--- config.mk ---
export PLATFORM = ihp-sg13g2
export DESIGN_NAME = multicycle_ctrl
export DESIGN_NICKNAME = d
export VERILOG_FILES = /design/src/rtl/ctrl_pkg.sv /design/src/rtl/alu_op_decode.sv /design/src/rtl/multicycle_ctrl.sv
export SDC_FILE = /design/constraint.sdc
export NUM_CORES = 1
export LEC_CHECK = 0
export CAP_MARGIN = 20
export CORE_UTILIZATION = 57
export CTS_CLUSTER_SIZE = 8
export DETAILED_ROUTE_END_ITERATION = 6
export DONT_BUFFER_PORTS = 1
export PLACE_DENSITY = 0.77
export SLEW_MARGIN = 20
export SYNTH_ARGS = -nofsm -noshare
export SYNTH_HDL_FRONTEND = slang
export SYNTH_SLANG_ARGS = --single-unit
--- constraint.sdc ---
create_clock -name clk -period 0.85 [get_ports clk]
set_input_delay 0.0425 -clock clk [delete_from_list [all_inputs] [get_ports clk]]
set_output_delay 0.0425 -clock clk [all_outputs]
set_load 0.1 [all_outputs]
--- src/rtl/ctrl_pkg.sv ---
// Shared encodings for the multicycle control path: FSM states, instruction
// classes, RV64 opcode/funct fields and the ALU control codes.
package ctrl_pkg;

  localparam logic [3:0] ALU_AND = 4'b0000;
  localparam logic [3:0] ALU_OR  = 4'b0001;
  localparam logic [3:0] ALU_ADD = 4'b0010;
  localparam logic [3:0] ALU_SUB = 4'b0110;

  localparam logic [6:0] OP_R  = 7'b0110011;
  localparam logic [6:0] OP_I  = 7'b0010011;
  localparam logic [6:0] OP_LD = 7'b0000011;
  localparam logic [6:0] OP_ST = 7'b0100011;
  localparam logic [6:0] OP_BR = 7'b1100011;

  localparam logic [2:0] F3_ADD = 3'b000;
  localparam logic [2:0] F3_AND = 3'b111;
  localparam logic [2:0] F3_OR  = 3'b110;
  localparam logic [2:0] F3_DW  = 3'b011;
  localparam logic [2:0] F3_BEQ = 3'b000;

  localparam logic [6:0] F7_BASE = 7'b0000000;
  localparam logic [6:0] F7_SUB  = 7'b0100000;

  typedef enum logic [3:0] {
    S_IDLE,
    S_DECODE,
    S_EXEC_R,
    S_EXEC_I,
    S_ALU_WB,
    S_MEM_ADDR,
    S_MEM_READ,
    S_MEM_WB,
    S_MEM_WRITE,
    S_BRANCH
  } state_t;

  typedef enum logic [2:0] {
    CLS_R,
    CLS_I,
    CLS_LD,
    CLS_ST,
    CLS_BR
  } instr_class_t;

endpackage

--- src/rtl/alu_op_decode.sv ---
// Combinational instruction decode: maps opcode/funct3/funct7 to an ALU
// control code and an instruction class, flagging anything unsupported.
module alu_op_decode
  import ctrl_pkg::*;
(
  input  logic [6:0]   opcode,
  input  logic [2:0]   funct3,
  input  logic [6:0]   funct7,
  output logic [3:0]   alucc,
  output instr_class_t iclass,
  output logic         illegal
);

  always_comb begin
    alucc   = ALU_ADD;
    iclass  = CLS_R;
    illegal = 1'b1;
    case (opcode)
      OP_R: begin
        iclass = CLS_R;
        if (funct3 == F3_ADD && funct7 == F7_BASE) begin
          alucc = ALU_ADD; illegal = 1'b0;
        end else if (funct3 == F3_ADD && funct7 == F7_SUB) begin
          alucc = ALU_SUB; illegal = 1'b0;
        end else if (funct3 == F3_AND && funct7 == F7_BASE) begin
          alucc = ALU_AND; illegal = 1'b0;
        end else if (funct3 == F3_OR && funct7 == F7_BASE) begin
          alucc = ALU_OR; illegal = 1'b0;
        end
      end
      OP_I: begin
        iclass = CLS_I;
        case (funct3)
          F3_ADD:  begin alucc = ALU_ADD; illegal = 1'b0; end
          F3_AND:  begin alucc = ALU_AND; illegal = 1'b0; end
          F3_OR:   begin alucc = ALU_OR;  illegal = 1'b0; end
          default: illegal = 1'b1;
        endcase
      end
      OP_LD: begin
        iclass  = CLS_LD;
        illegal = (funct3 != F3_DW);
      end
      OP_ST: begin
        iclass  = CLS_ST;
        illegal = (funct3 != F3_DW);
      end
      OP_BR: begin
        iclass  = CLS_BR;
        alucc   = ALU_SUB;
        illegal = (funct3 != F3_BEQ);
      end
      default: illegal = 1'b1;
    endcase
  end

endmodule

--- src/rtl/multicycle_ctrl.sv ---
// Multicycle control FSM: latches one instruction per handshake and walks it
// through decode/execute/memory/writeback, driving ALU and strobe controls.
module multicycle_ctrl
  import ctrl_pkg::*;
#(
  parameter int INSTR_WIDTH   = 32,
  parameter int OPCODE_LENGTH = 4
) (
  input  logic                     clk,
  input  logic                     reset,
  input  logic                     instr_valid,
  input  logic [INSTR_WIDTH-1:0]   Instr,
  output logic                     instr_ready,
  input  logic                     Zero,
  input  logic                     mem_ready,
  output logic [OPCODE_LENGTH-1:0] ALUCC,
  output logic                     SrcBSel,
  output logic                     RegWrite,
  output logic                     MemRead,
  output logic                     MemWrite,
  output logic                     MemtoReg,
  output logic                     PCSrc,
  output logic                     done,
  output logic                     illegal
);

  state_t                 state_q, state_d;
  logic [INSTR_WIDTH-1:0] ir_q, ir_d;

  logic [3:0]   dec_alucc;
  instr_class_t dec_class;
  logic         dec_illegal;
  logic [3:0]   alucc;

  // Register/immediate fields are consumed by the datapath, not by control.
  logic unused_ir_bits;
  assign unused_ir_bits = ^{ir_q[24:15], ir_q[11:7]};

  alu_op_decode u_dec (
    .opcode  (ir_q[6:0]),
    .funct3  (ir_q[14:12]),
    .funct7  (ir_q[31:25]),
    .alucc   (dec_alucc),
    .iclass  (dec_class),
    .illegal (dec_illegal)
  );

  always_comb begin
    state_d = state_q;
    ir_d    = ir_q;
    case (state_q)
      S_IDLE: begin
        if (instr_valid) begin
          ir_d    = Instr;
          state_d = S_DECODE;
        end
      end
      S_DECODE: begin
        if (dec_illegal) begin
          state_d = S_IDLE;
        end else begin
          case (dec_class)
            CLS_R:   state_d = S_EXEC_R;
            CLS_I:   state_d = S_EXEC_I;
            CLS_LD:  state_d = S_MEM_ADDR;
            CLS_ST:  state_d = S_MEM_ADDR;
            CLS_BR:  state_d = S_BRANCH;
            default: state_d = S_IDLE;
          endcase
        end
      end
      S_EXEC_R:    state_d = S_ALU_WB;
      S_EXEC_I:    state_d = S_ALU_WB;
      S_ALU_WB:    state_d = S_IDLE;
      S_MEM_ADDR:  state_d = (dec_class == CLS_LD) ? S_MEM_READ : S_MEM_WRITE;
      S_MEM_READ:  if (mem_ready) state_d = S_MEM_WB;
      S_MEM_WB:    state_d = S_IDLE;
      S_MEM_WRITE: if (mem_ready) state_d = S_IDLE;
      S_BRANCH:    state_d = S_IDLE;
      default:     state_d = S_IDLE;
    endcase
  end

  always_comb begin
    instr_ready = 1'b0;
    alucc       = ALU_AND;
    SrcBSel     = 1'b0;
    RegWrite    = 1'b0;
    MemRead     = 1'b0;
    MemWrite    = 1'b0;
    MemtoReg    = 1'b0;
    PCSrc       = 1'b0;
    done        = 1'b0;
    illegal     = 1'b0;
    case (state_q)
      S_IDLE:   instr_ready = 1'b1;
      S_DECODE: begin
        alucc   = ALU_ADD;
        illegal = dec_illegal;
      end
      S_EXEC_R: alucc = dec_alucc;
      S_EXEC_I: begin
        alucc   = dec_alucc;
        SrcBSel = 1'b1;
      end
      S_ALU_WB: begin
        alucc    = dec_alucc;
        SrcBSel  = (dec_class == CLS_I);
        RegWrite = 1'b1;
        done     = 1'b1;
      end
      S_MEM_ADDR: begin
        alucc   = ALU_ADD;
        SrcBSel = 1'b1;
      end
      S_MEM_READ: begin
        alucc   = ALU_ADD;
        SrcBSel = 1'b1;
        MemRead = 1'b1;
      end
      S_MEM_WB: begin
        MemtoReg = 1'b1;
        RegWrite = 1'b1;
        done     = 1'b1;
      end
      S_MEM_WRITE: begin
        alucc    = ALU_ADD;
        SrcBSel  = 1'b1;
        MemWrite = 1'b1;
        done     = mem_ready;
      end
      S_BRANCH: begin
        alucc = ALU_SUB;
        done  = 1'b1;
        PCSrc = Zero;
      end
      default: ;
    endcase
  end

  assign ALUCC = OPCODE_LENGTH'(alucc);

  always_ff @(posedge clk) begin
    if (reset) begin
      state_q <= S_IDLE;
      ir_q    <= '0;
    end else begin
      state_q <= state_d;
      ir_q    <= ir_d;
    end
  end

endmodule

==> results of run 1 <==
## cell usage after synthesis (2+ instances only)
cell type  number
nand2b_1        9
and2_2          3
nand4_1         4
dfrbpq_1       21
and2_1          6
o21ai_1        11
nand3_1         5
buf_2           3
nor3_1          4
and3_1          2
a221oi_1        5
a21oi_1        19
nor2_1         15
buf_8           2
buf_1           5
or2_1           2
inv_1           6
nor2b_1         2
nand2_1        32
nor2_2          3
a22oi_1         2
nand3b_1        3
nand2_2        11
a21oi_2        11
## logic make-up after synthesis
kind of cell	count (synthesis)	share of synthesized area, %
other cells	2	0.5225
buf+inv	18	7.316
compound gates	48	18.94
simple gates	108	35.66
flops	21	37.04
xor+xnor	1	0.5225
## timing repair
item	4_1_cts
hold buffers	18
setup buffers	17
hold endpoints to repair	20
setup endpoints to repair	33
gates resized for setup	36
pin swaps	17
## stage by stage
stage / hold WS (ns) / setup WS, ns
global placement: 0.1067 / -0.1237
detailed placement: 0.1084 / -0.1618
CTS: 0.04868 / -0.3446
floorplan: 0.1457 / -0.3802
==> results.yml, run 1 <==
status:
  status: "did not finish"
  stop_stage: "5_1_grt"
  error: "[ERROR DPL-0038] Utilization greater than 100%, impossible to legalize"
cts:
  clock_sinks: 21
  clockRootBuffer: "buf_2"
  clockBufferDepth: 2
  cts_buffers: 5
  cts.htree.levels: 2
synthesis:
  synth_cells: 198
  ys.flop_type: "dfrbpq_1"
  synth_area_per_cell_um2: 14.03
  synth-seq-cells: 21
  yosysTopAreaCell: "dfrbpq_1"
  yosysTopAreaCellShare_pct: 37.04
  seq_area_frac_synth_pct: 37.04
  ys_types: 36
  synth_area_um2: 2778
  synth.area.top_cells: "dfrbpq_1, nand2_1, a21oi_1"
  yosys_warnings: 1
placed_design:
  placed_cells: 280
  io_buffers: 0
  hpwlAfterDp_um: 4789
  place_congestion: 0.4750
  placed_area_um2: 3703
sta:
  worst_endpoint_kind: "primary output"
  grt-worst-endpoint: "ALUCC[2]"
die:
  die_w_um: 104.8
  die_h_um: 104.8
  start_util_pct: 59.07
  rows: 18
  io_pins: 50
global_routing:
  grt_max_degree: 21
==> run 2, diff against run 1 <==
- CORE_AREA: not set -> 18 18 109 112
- CORE_UTILIZATION: 57 -> not set
- CTS_CLUSTER_SIZE: 8 -> not set
- DIE_AREA: not set -> 0 0 127 130
- PLACE_DENSITY: 0.77 -> not set
- PLACE_DENSITY_LB_ADDON: not set -> 0.15
- clock period: 0.85 -> 1.1 ns (I/O delays scaled with it)
==> run 2 against run 1 <==
Net effect: the flow now finishes, with violations (setup timing); synthesized cell count is the same; area after synthesis is the same.
==> results.yml, run 2 <==
worst_setup_path:
  reg2reg_slack_ns: -0.05
  worst_setup_path_end_kind: "output pin"
  path_max_fanout: 2
  worst_path_max_delay_cell: "a221oi_1"
  required_ns: 1.04
  reg2regPathDepth: 7
  critPathArrivalTime_ns: 1.17
  critPathMaxStageDelay_ns: 0.21
  critical_path.cell_chain: "nor4_2, and2_1, nand2b_1, a221oi_1, nor2_2, buf_8"
  r2r_start: "ir_q[27]"
  critPathKind: "reg2out"
  cp-start-kind: "register"
  reg2reg_to: "state_q[0]"
global_routing:
  grt_pass1_wl_um: 9612
  antenna_found_initial: 0
  grt_pass1_vias: 1637
  grt.overflow.total: 0
  grt_usage_pct: 5.068
  grt_max_degree: 19
die:
  start_util_pct: 33.75
  die_w_um: 127
  rows: 24
  nWellTaps: 0
  die_h_um: 130
  fp.coreArea_um2: 8230
  dieArea_um2: 16510
  io_pins: 50
worst_hold_path:
  hold_path_end: "state_q[0]"
  hp-class: "in2reg"
  min_path_cells: 3
  hp-start: "mem_ready"
sta:
  drv_fanout: 0
  finalSetupViolations: 6
  final-hold-violation-count: 0
  slew_viol_final: 0
  slew_headroom_pct: 90.26
  period_needed_ns: 1.226
  period_share_pct: 111.5
  rsz0062_at_grt: "true"
  tightest_slew_ns: 0.2442
  fmax_ghz: 0.8154
  finalClockSkew_ns: 0.003930
  setup_slack_ns: -0.1263
drt:
  drt_iter0_markers: 117
  drc: 0
  metal2_length_um: 3424
  metal4_length_um: 81
  vias_per_cell: 5.278
  wl_um: 5920
  num_vias: 1536
  drtPass1Iterations: 4
  ant_nets: 0
  wl_metal3_um: 2411
  avgRoutedWirePerCell_um: 20.34
layout:
  top_register: "ir_q"
  drive_gt1_share_pct: 27.84
  layout_common_cells: "buf_1, nand2_1, tiehi"
  finalNetCount: 327
  diodes: 0
  area_growth_pct: 41.41
  final_common_cell: "buf_1"
  fillers: 517
  reg_top3: "ir_q (17), state_q (4)"
  largest_register_ffs: 17
placed_design:
  hpwlAfterDp_um: 4570
  place_ws_ns: 0.04896
  io_buffers: 0
  place_congestion: 0.5179
synthesis:
  yosysTopAreaCell: "dfrbpq_1"
  yosysTopAreaCellShare_pct: 37.04
  ys.flop_type: "dfrbpq_1"
  yosysMostFrequentCell: "nand2_1"
  synth_commonest_cells: "nand2_1, dfrbpq_1, a21oi_1, nor2_1"
  synth_area_per_cell_um2: 14.03
  synth-seq-cells: 21
  seq_area_frac_synth_pct: 37.04
  ys_types: 36
  synth_area_um2: 2778
  synth.area.top_cells: "dfrbpq_1, nand2_1, a21oi_1"
  yosys_warnings: 1
  synth_cells: 198
cts:
  clock_sinks: 21
  clk_transition_reported_paths_ns: 0.04
  cts.htree.levels: 2
  cts_tree: "built"
  clock_latency_ns: 0.19
  clockBufferDepth: 2
  cts_buffers: 5
  clockRootBuffer: "buf_4"
power_and_ir_drop:
  ir_drop_mv: 4.876
  p_per_area_nw_per_um2: 743.8
  p_total_uw: 2922
  leakagePower_uw: 0.2919
status:
  violations: "setup timing"
  status: "finished with violations"
flow_run:
  cap_violations: 0
[run 2: final cells by class]
| type | instances | area, µm² | share of cell area (%) |
|---|---|---|---|
| repair buffers | 77 | 1027 | 26.14 |
| flip-flops and latches | 21 | 1036 | 26.37 |
| tie cells | 22 | 159.7 | 4.065 |
| clock inverters | 3 | 16.33 | 0.4157 |
| inverters | 6 | 32.66 | 0.8314 |
| multi-input cells | 157 | 1584 | 40.32 |
| clock buffers | 5 | 72.58 | 1.848 |
[run 2: worst max-delay path by stage]
stage / start / end / slack, ns / cells after the start
2_1_floorplan: state_q[0] / SrcBSel / -0.17 / 3
4_1_cts: ir_q[31] / ALUCC[1] / -0.13 / 6
6_report: ir_q[27] / ALUCC[1] / -0.13 / 6
5_1_grt: ir_q[27] / ALUCC[1] / -0.24 / 6
3_3_place_gp: state_q[0] / state_q[0] / 0.06 / 5
3_5_place_dp: state_q[0] / state_q[0] / 0.05 / 5
[run 2: report_power, final]
group | switching [µW] | internal [µW]
sequential | 59.0 | 1190
combinational | 760 | 566
clock | 171 | 176
total | 990 | 1930
[run 2: per-layer routing]
metal,track usage [%],share of wire (%),up-vias
Metal5,0,0.051,-
Metal2,13.12,58,660
Metal3,7.707,41,20
Metal1,-,-,854
Metal4,0,1.4,2
[run 2: through the flow]
step	cells	util [%]	TNS (ns)	area, µm²	hold slack, ns
finish	291	47.73	-0.5089	3928	0.07424
detailed placement	248	39.97	0	3290	0.1291
CTS	277	45.55	-0.5295	3749	0.07198
floorplan	218	-	-0.7567	2963	0.1585
global placement	248	39.97	0	3290	0.1271
global route	291	47.73	-1.304	3928	0.07514
[run 2: repair_timing]
item / in CTS / in global routing
resized for setup: 13 / 11
pin swaps: 7 / 13
hold buffers: 19 / 0
hold endpoints to repair: 18 / 0
endpoints found under the setup margin: 10 / 27
setup buffers: 2 / 11
[run 2: logic make-up after synthesis]
group	share of synthesized area [%]
simple gates	35.66
compound gates	18.94
flops	37.04
buf+inv	7.316
other cells	0.5225
xor+xnor	0.5225
[run 2: worst max-delay path, delay by kind of cell, from the launching register on]
family | cells | cell delay [ns]
simple gates | 4 | 0.46
buf+inv | 1 | 0.12
compound gates | 1 | 0.21
flops | 1 | 0.19
No activity file was read; power rests on OpenSTA's default activity.
==> run 3, diff against run 2 <==
- ABC_AREA: not set -> 1
==> run 3 against run 2 <==
Net effect: the run still ends with setup timing unresolved; combinational power is 56% lower; cell area down 7.3%; area after synthesis fell by 8.4%; utilization down 3.5 points; total power down 27%; first-iteration DRC count is 38% lower; critical path depth is 3 higher; clock power is 3% higher; sequential share of layout area rose by 2.4 points; setup slack improved by 0.028 ns; clock skew decreased by 0.00095 ns; synthesized cell count is 2.5% lower; critical endpoint unchanged; highest routed layer is now Metal4.
==> results.yml, run 3 <==
status:
  status: "finished with violations"
  violations: "setup timing"
worst_setup_path:
  critPathTopFamily: "simple AND/OR/NAND/NOR gates"
  critPathArrivalTime_ns: 1.14
  required_ns: 1.04
  path_max_fanout: 3
  worst_setup_path_end_kind: "output pin"
  cp-start-kind: "register"
  worst_path_max_delay_cell: "dfrbpq_1"
  critPathMaxStageDelay_ns: 0.19
  critPathKind: "reg2out"
  crit_buf_inv: 3
  critical_path.cell_chain: "inv_2, nand2_2, nor2_2, nand2_2, inv_2, nand4_1, nand2b_1, nand3_1, buf_8"
drt:
  drtPass1Iterations: 4
  avgRoutedWirePerCell_um: 18.80
  metal4_length_um: 27
  vias_per_cell: 4.857
  wl_um: 5264
  drc: 0
  drt_iter0_markers: 72
  metal2_length_um: 2997
  num_vias: 1360
  ant_nets: 0
  wl_metal3_um: 2239
sta:
  setup_slack_ns: -0.09786
  slew_headroom_pct: 90.99
  drv_fanout: 0
  period_share_pct: 108.9
  finalClockSkew_ns: 0.002984
  period_needed_ns: 1.198
  slew_viol_final: 0
  finalSetupViolations: 5
  rsz0062_at_grt: "true"
  tightest_slew_ns: 0.2260
  fmax_ghz: 0.8348
  final-hold-violation-count: 0
die:
  fp.coreArea_um2: 8230
  die_h_um: 130
  die_w_um: 127
  nWellTaps: 0
  start_util_pct: 30.91
  io_pins: 50
  rows: 24
  dieArea_um2: 16510
power_and_ir_drop:
  ir_drop_mv: 4.533
  leakagePower_uw: 0.3045
  p_total_uw: 2135
  p_per_area_nw_per_um2: 586.4
synthesis:
  synth-seq-cells: 21
  synth_area_um2: 2544
  synth_cells: 193
  synth_commonest_cells: "inv_1, dfrbpq_1, nor2_1, o21ai_1, a21oi_2"
  yosysTopAreaCell: "dfrbpq_1"
  yosysMostFrequentCell: "inv_1"
  seq_area_frac_synth_pct: 40.44
  ys_types: 26
  ys.flop_type: "dfrbpq_1"
  synth.area.top_cells: "dfrbpq_1, a21oi_2, inv_1"
  synth_area_per_cell_um2: 13.18
  yosysTopAreaCellShare_pct: 40.44
  yosys_warnings: 1
flow_run:
  cap_violations: 0
layout:
  utilization_pct: 44.25
  largest_register_ffs: 17
  top_register: "ir_q"
  reg_top3: "ir_q (17), state_q (4)"
  drive_gt1_share_pct: 32.86
  area_growth_pct: 43.15
  final_common_cell: "inv_1"
  layout_common_cells: "inv_1, buf_1, tiehi"
  finalNetCount: 316
  fin_cells: 280
  fillers: 544
  diodes: 0
cts:
  clock_sinks: 21
  cts.htree.levels: 2
  clockBufferDepth: 2
  cts_buffers: 5
  clockRootBuffer: "buf_4"
  cts_tree: "built"
  clock_latency_ns: 0.19
  clk_transition_reported_paths_ns: 0.05
global_routing:
  grt_max_degree: 9
  grt_pass1_vias: 1476
  grt.overflow.total: 0
  grt_usage_pct: 4.798
  antenna_found_initial: 0
  grt_pass1_wl_um: 8769
placed_design:
  io_buffers: 0
  place_congestion: 0.4719
  hpwlAfterDp_um: 3983
  placed_cells: 238
worst_hold_path:
  hp-class: "in2reg"
[run 3: cell types whose count changed after synthesis, moves of 7 or more]
| cell | change |
|---|---|
| a21oi_1 | -7 |
| inv_1 | +33 |
| nand2_2 | -7 |
| o21ai_1 | +9 |
| nand2_1 | -18 |
[run 3: kinds of logic after synthesis]
group	share of synthesized area, %
and+or+nand+nor	24.82
AOI/OAI and AO/OA	20.90
buffers and inverters	13.27
DFF	40.44
other	0.5706
[run 3: through the flow]
step	cell area [µm²]	hold WS, ns	TNS [ns]	setup WS, ns
2_1_floorplan	2740	0.1077	-0.5158	-0.2423
3_3_place_gp	3012	0.1112	0	0.05098
3_5_place_dp	3012	0.1105	0	0.03980
4_1_cts	3500	0.02602	-0.4142	-0.1159
5_1_grt	3642	0.02963	-1.303	-0.2085
6_report	3642	0.02728	-0.3295	-0.09786
[run 3: final cells by class]
type	instances	area (µm²)	area share, %
clock inverters	3	16.33	0.4484
inverters	43	259.5	7.125
clock buffers	5	72.58	1.993
tie cells	22	159.7	4.385
flip-flops and latches	21	1049	28.80
repair buffers	64	832.8	22.87
multi-input cells	122	1252	34.38
[run 3: tightest hold or removal path, cell delays in order]
cell	delay (ns)
inv_2	0.05
o21ai_1	0.05
a21oi_1	0.03
[run 3: power breakdown]
group          internal [µW]  switching, µW
Combinational            227            356
Sequential              1150           42.1
Clock                    176            183
Total                   1550            581
[run 3: final timing paths]
kind                endpoint  cells after the start     start  slack [ns]
setup reg to reg  state_q[0]                      9  ir_q[27]       -0.02
hold / removal      ir_q[13]                      3     reset        0.03
setup / recovery    ALUCC[1]                      9   ir_q[2]        -0.1
hold reg to reg     ir_q[31]                      2  ir_q[31]        0.35
[run 3: what timing repair did]
action | 4_1_cts | 5_1_grt
setup buffers | 7 | 11
setup endpoints to repair | 6 | 29
hold endpoints to repair | 19 | 0
pin swaps | 5 | 6
hold buffers | 18 | 0
resized for setup | 10 | 16
[run 3: layer usage]
layer | up-vias | track usage [%] | share of wire [%]
Metal1 | 784 | - | -
Metal5 | - | 0 | 0
Metal2 | 568 | 12.73 | 57
Metal3 | 8 | 7.052 | 43
Metal4 | 0 | 0 | 0.51
==> run 4, diff against run 3 <==
- SYNTH_HIERARCHICAL: not set -> 1
==> run 4 against run 3 <==
Net effect: via count rose by 9.1%; clock power is 1% lower; largest cell class unchanged; setup slack got worse by 0.26 ns; the flow still finishes with violations (setup timing); hold slack worse by 0.012 ns.
==> results.yml, run 4 <==
status:
  status: "finished with violations"
  violations: "setup timing"
layout:
  reg_top3: "ir_q (17), state_q (4)"
  final_common_cell: "buf_1"
  largest_register_ffs: 17
  fin_cells: 309
  fillers: 538
  multi_input_area_um2: 1256
  drive_gt1_share_pct: 25.89
  layout_common_cells: "buf_1, inv_1, o21ai_1"
  seqCellArea_um2: 1038
  diodes: 0
  area_growth_pct: 50.00
  finalNetCount: 345
  top_register: "ir_q"
synthesis:
  yosysTopAreaCellShare_pct: 40.04
  synth_area_per_cell_um2: 12.98
  synth_compound_area_share_pct: 18.64
  synth_commonest_cells: "inv_1, o21ai_1, dfrbpq_1, nand2_1, nor2_1"
  synth_simple_gate_area_share_pct: 27.54
  yosysMostFrequentCell: "inv_1"
  synth.area.top_cells: "dfrbpq_1, inv_1, o21ai_1"
  yosysTopAreaCell: "dfrbpq_1"
  seq_area_frac_synth_pct: 40.04
  synth_comb_area_leader: "simple AND/OR/NAND/NOR gates"
  synth_xor_xnor_area_share_pct: 0
  ys_types: 23
  yosys_warnings: 4
  ys.flop_type: "dfrbpq_1"
  synth-seq-cells: 21
  synth_cells: 198
  synth_mux_area_share_pct: 0
  synth_area_um2: 2569
power_and_ir_drop:
  seq_power_share_pct: 55.1
  comb_power_share_pct: 28.3
  ir_drop_mv: 5.619
  p_sw_uw: 549.9
  switching_share_pct: 25.74
  leakagePower_uw: 0.2937
  p_total_uw: 2136
  p_int_uw: 1586
  power.share.clock_pct: 16.6
  p_per_area_nw_per_um2: 554.2
cts:
  clock_latency_ns: 0.19
  clock_sinks: 21
  clockRootBuffer: "buf_4"
  cts.htree.levels: 2
  cts_buffers: 5
  clk_transition_reported_paths_ns: 0.04
  clockBufferDepth: 2
  cts_tree: "built"
drt:
  num_vias: 1484
  avgRoutedWirePerCell_um: 16.90
  drc: 0
  drtPass1Iterations: 4
  ant_nets: 0
  drt_iter0_markers: 53
  wl_um: 5223
  vias_per_cell: 4.803
sta:
  setup_slack_ns: -0.3543
  fmax_ghz: 0.6876
  period_needed_ns: 1.454
  tightest_slew_ns: 0.8483
  finalSetupViolations: 9
  drv_fanout: 0
  final-hold-violation-count: 0
  rsz0062_at_grt: "true"
  slew_viol_final: 0
  slew_headroom_pct: 66.17
  finalClockSkew_ns: 0.002655
  period_share_pct: 132.2
worst_hold_path:
  min_path_cells: 3
  hp-class: "in2reg"
  hold_path_end: "ir_q[5]"
  hp-start: "reset"
worst_setup_path:
  critPathKind: "reg2out"
  crit_start: "ir_q[1]"
  cp-start-kind: "register"
  reg2reg_to: "state_q[3]"
  worst_setup_path_end_kind: "output pin"
  crit_top_cell: "nand2_2"
  critPathArrivalTime_ns: 1.40
  path_max_fanout: 4
  reg2reg_slack_ns: -0.27
  required_ns: 1.04
  critPathMaxStageDelay_ns: 0.19
  reg2regPathDepth: 15
  r2r_start: "ir_q[1]"
  worst_path_max_delay_cell: "dfrbpq_2"
  critical_path.cell_chain: "nand2_2, inv_2, nand3_1, buf_2, nor3_2, nand2_2, nor2b_2, nor2b_2, nand2_2, inv_2, buf_4, nor4_2, buf_8"
global_routing:
  grt_usage_pct: 4.625
  grt_max_degree: 9
  antenna_found_initial: 0
  grt.overflow.total: 0
  grt_pass1_vias: 1586
  grt_pass1_wl_um: 8748
placed_design:
  place_ws_ns: -0.1846
  placed_cells: 272
  io_buffers: 0
  hpwlAfterDp_um: 4132
  place_congestion: 0.4875
die:
  dieArea_um2: 16510
  start_util_pct: 31.22
  die_h_um: 130
  nWellTaps: 0
  fp.coreArea_um2: 8230
  die_w_um: 127
  rows: 24
  io_pins: 50
flow_run:
  cap_violations: 0
## run 4: cell count changes after synthesis, moves of 2 or more
cell / previous run / this run
nor2b_1: 1 / 9
nand2_1: 14 / 21
nor2_1: 21 / 15
a21oi_1: 12 / 9
nand2b_1: 3 / 0
nand3_1: 11 / 14
o21ai_1: 20 / 23
a21oi_2: 15 / 13
nor4_1: 0 / 2
## run 4: final cells by class
type	count	area share (%)
Inverter	44	6.780
Multi-Input combinational cell	126	32.58
Sequential cell	21	26.93
Tie cell	22	4.143
Clock buffer	5	1.883
Clock inverter	3	0.4237
Timing Repair Buffer	88	27.26
## run 4: cells by family (layout without fill, tap and decap cells)
logic type / count (synthesis) / in the layout
AO/OA/AOI/OAI: 45 / 45
flip-flops: 21 / 21
AND/OR/NAND/NOR: 81 / 81
other: 2 / 22
buffers and inverters: 49 / 140
## run 4: routing by layer
layer   vias up  GRT usage [%]  wire (µm)
Metal1      847              -          -
Metal2      623          11.56       2819
Metal3       14          7.358       2346
Metal4        0              0         57
Metal5        -              0          0
## run 4: how the worst max path moves through the flow
stage	end	slack, ns	cells after the start
after floorplan	ALUCC[2]	-0.39	8
after global placement	state_q[3]	-0.20	13
after detailed placement	state_q[3]	-0.18	13
after CTS	illegal	-0.34	12
after global routing	illegal	-0.48	13
final	illegal	-0.35	13
## run 4: power by group through the flow
stage | combinational (µW) | clock (µW) | sequential (µW)
floorplan | 363 | 0 | 1180
global placement | 538 | 0 | 1190
detailed placement | 536 | 0 | 1190
CTS | 591 | 371 | 1180
global route | 655 | 407 | 1180
finish | 604 | 355 | 1180
## run 4: worst max-delay path, delay by kind of cell (launching register included)
family	cells	cell delay (ns)
AND/OR/NAND/NOR	8	0.62
buffers and inverters	5	0.40
flip-flops	1	0.19
## run 4: timing repair
item	CTS	global route
setup endpoints to repair	11	17
endpoints found under the hold margin	20	0
pin swaps	5	11
hold buffers	18	0
setup buffers	8	5
resized for setup	9	6
## run 4: stage by stage
stage               TNS, ns  utilization (%)  instance area (µm²)  hold slack [ns]
detailed placement  -0.9748            40.17                 3306           0.1151
CTS                  -2.332            45.88                 3776         0.007690
floorplan            -2.275                -                 2776           0.1077
global route         -3.684            46.83                 3854         0.003170
finish               -2.332            46.83                 3854          0.01518
global placement     -1.032            40.17                 3306           0.1123
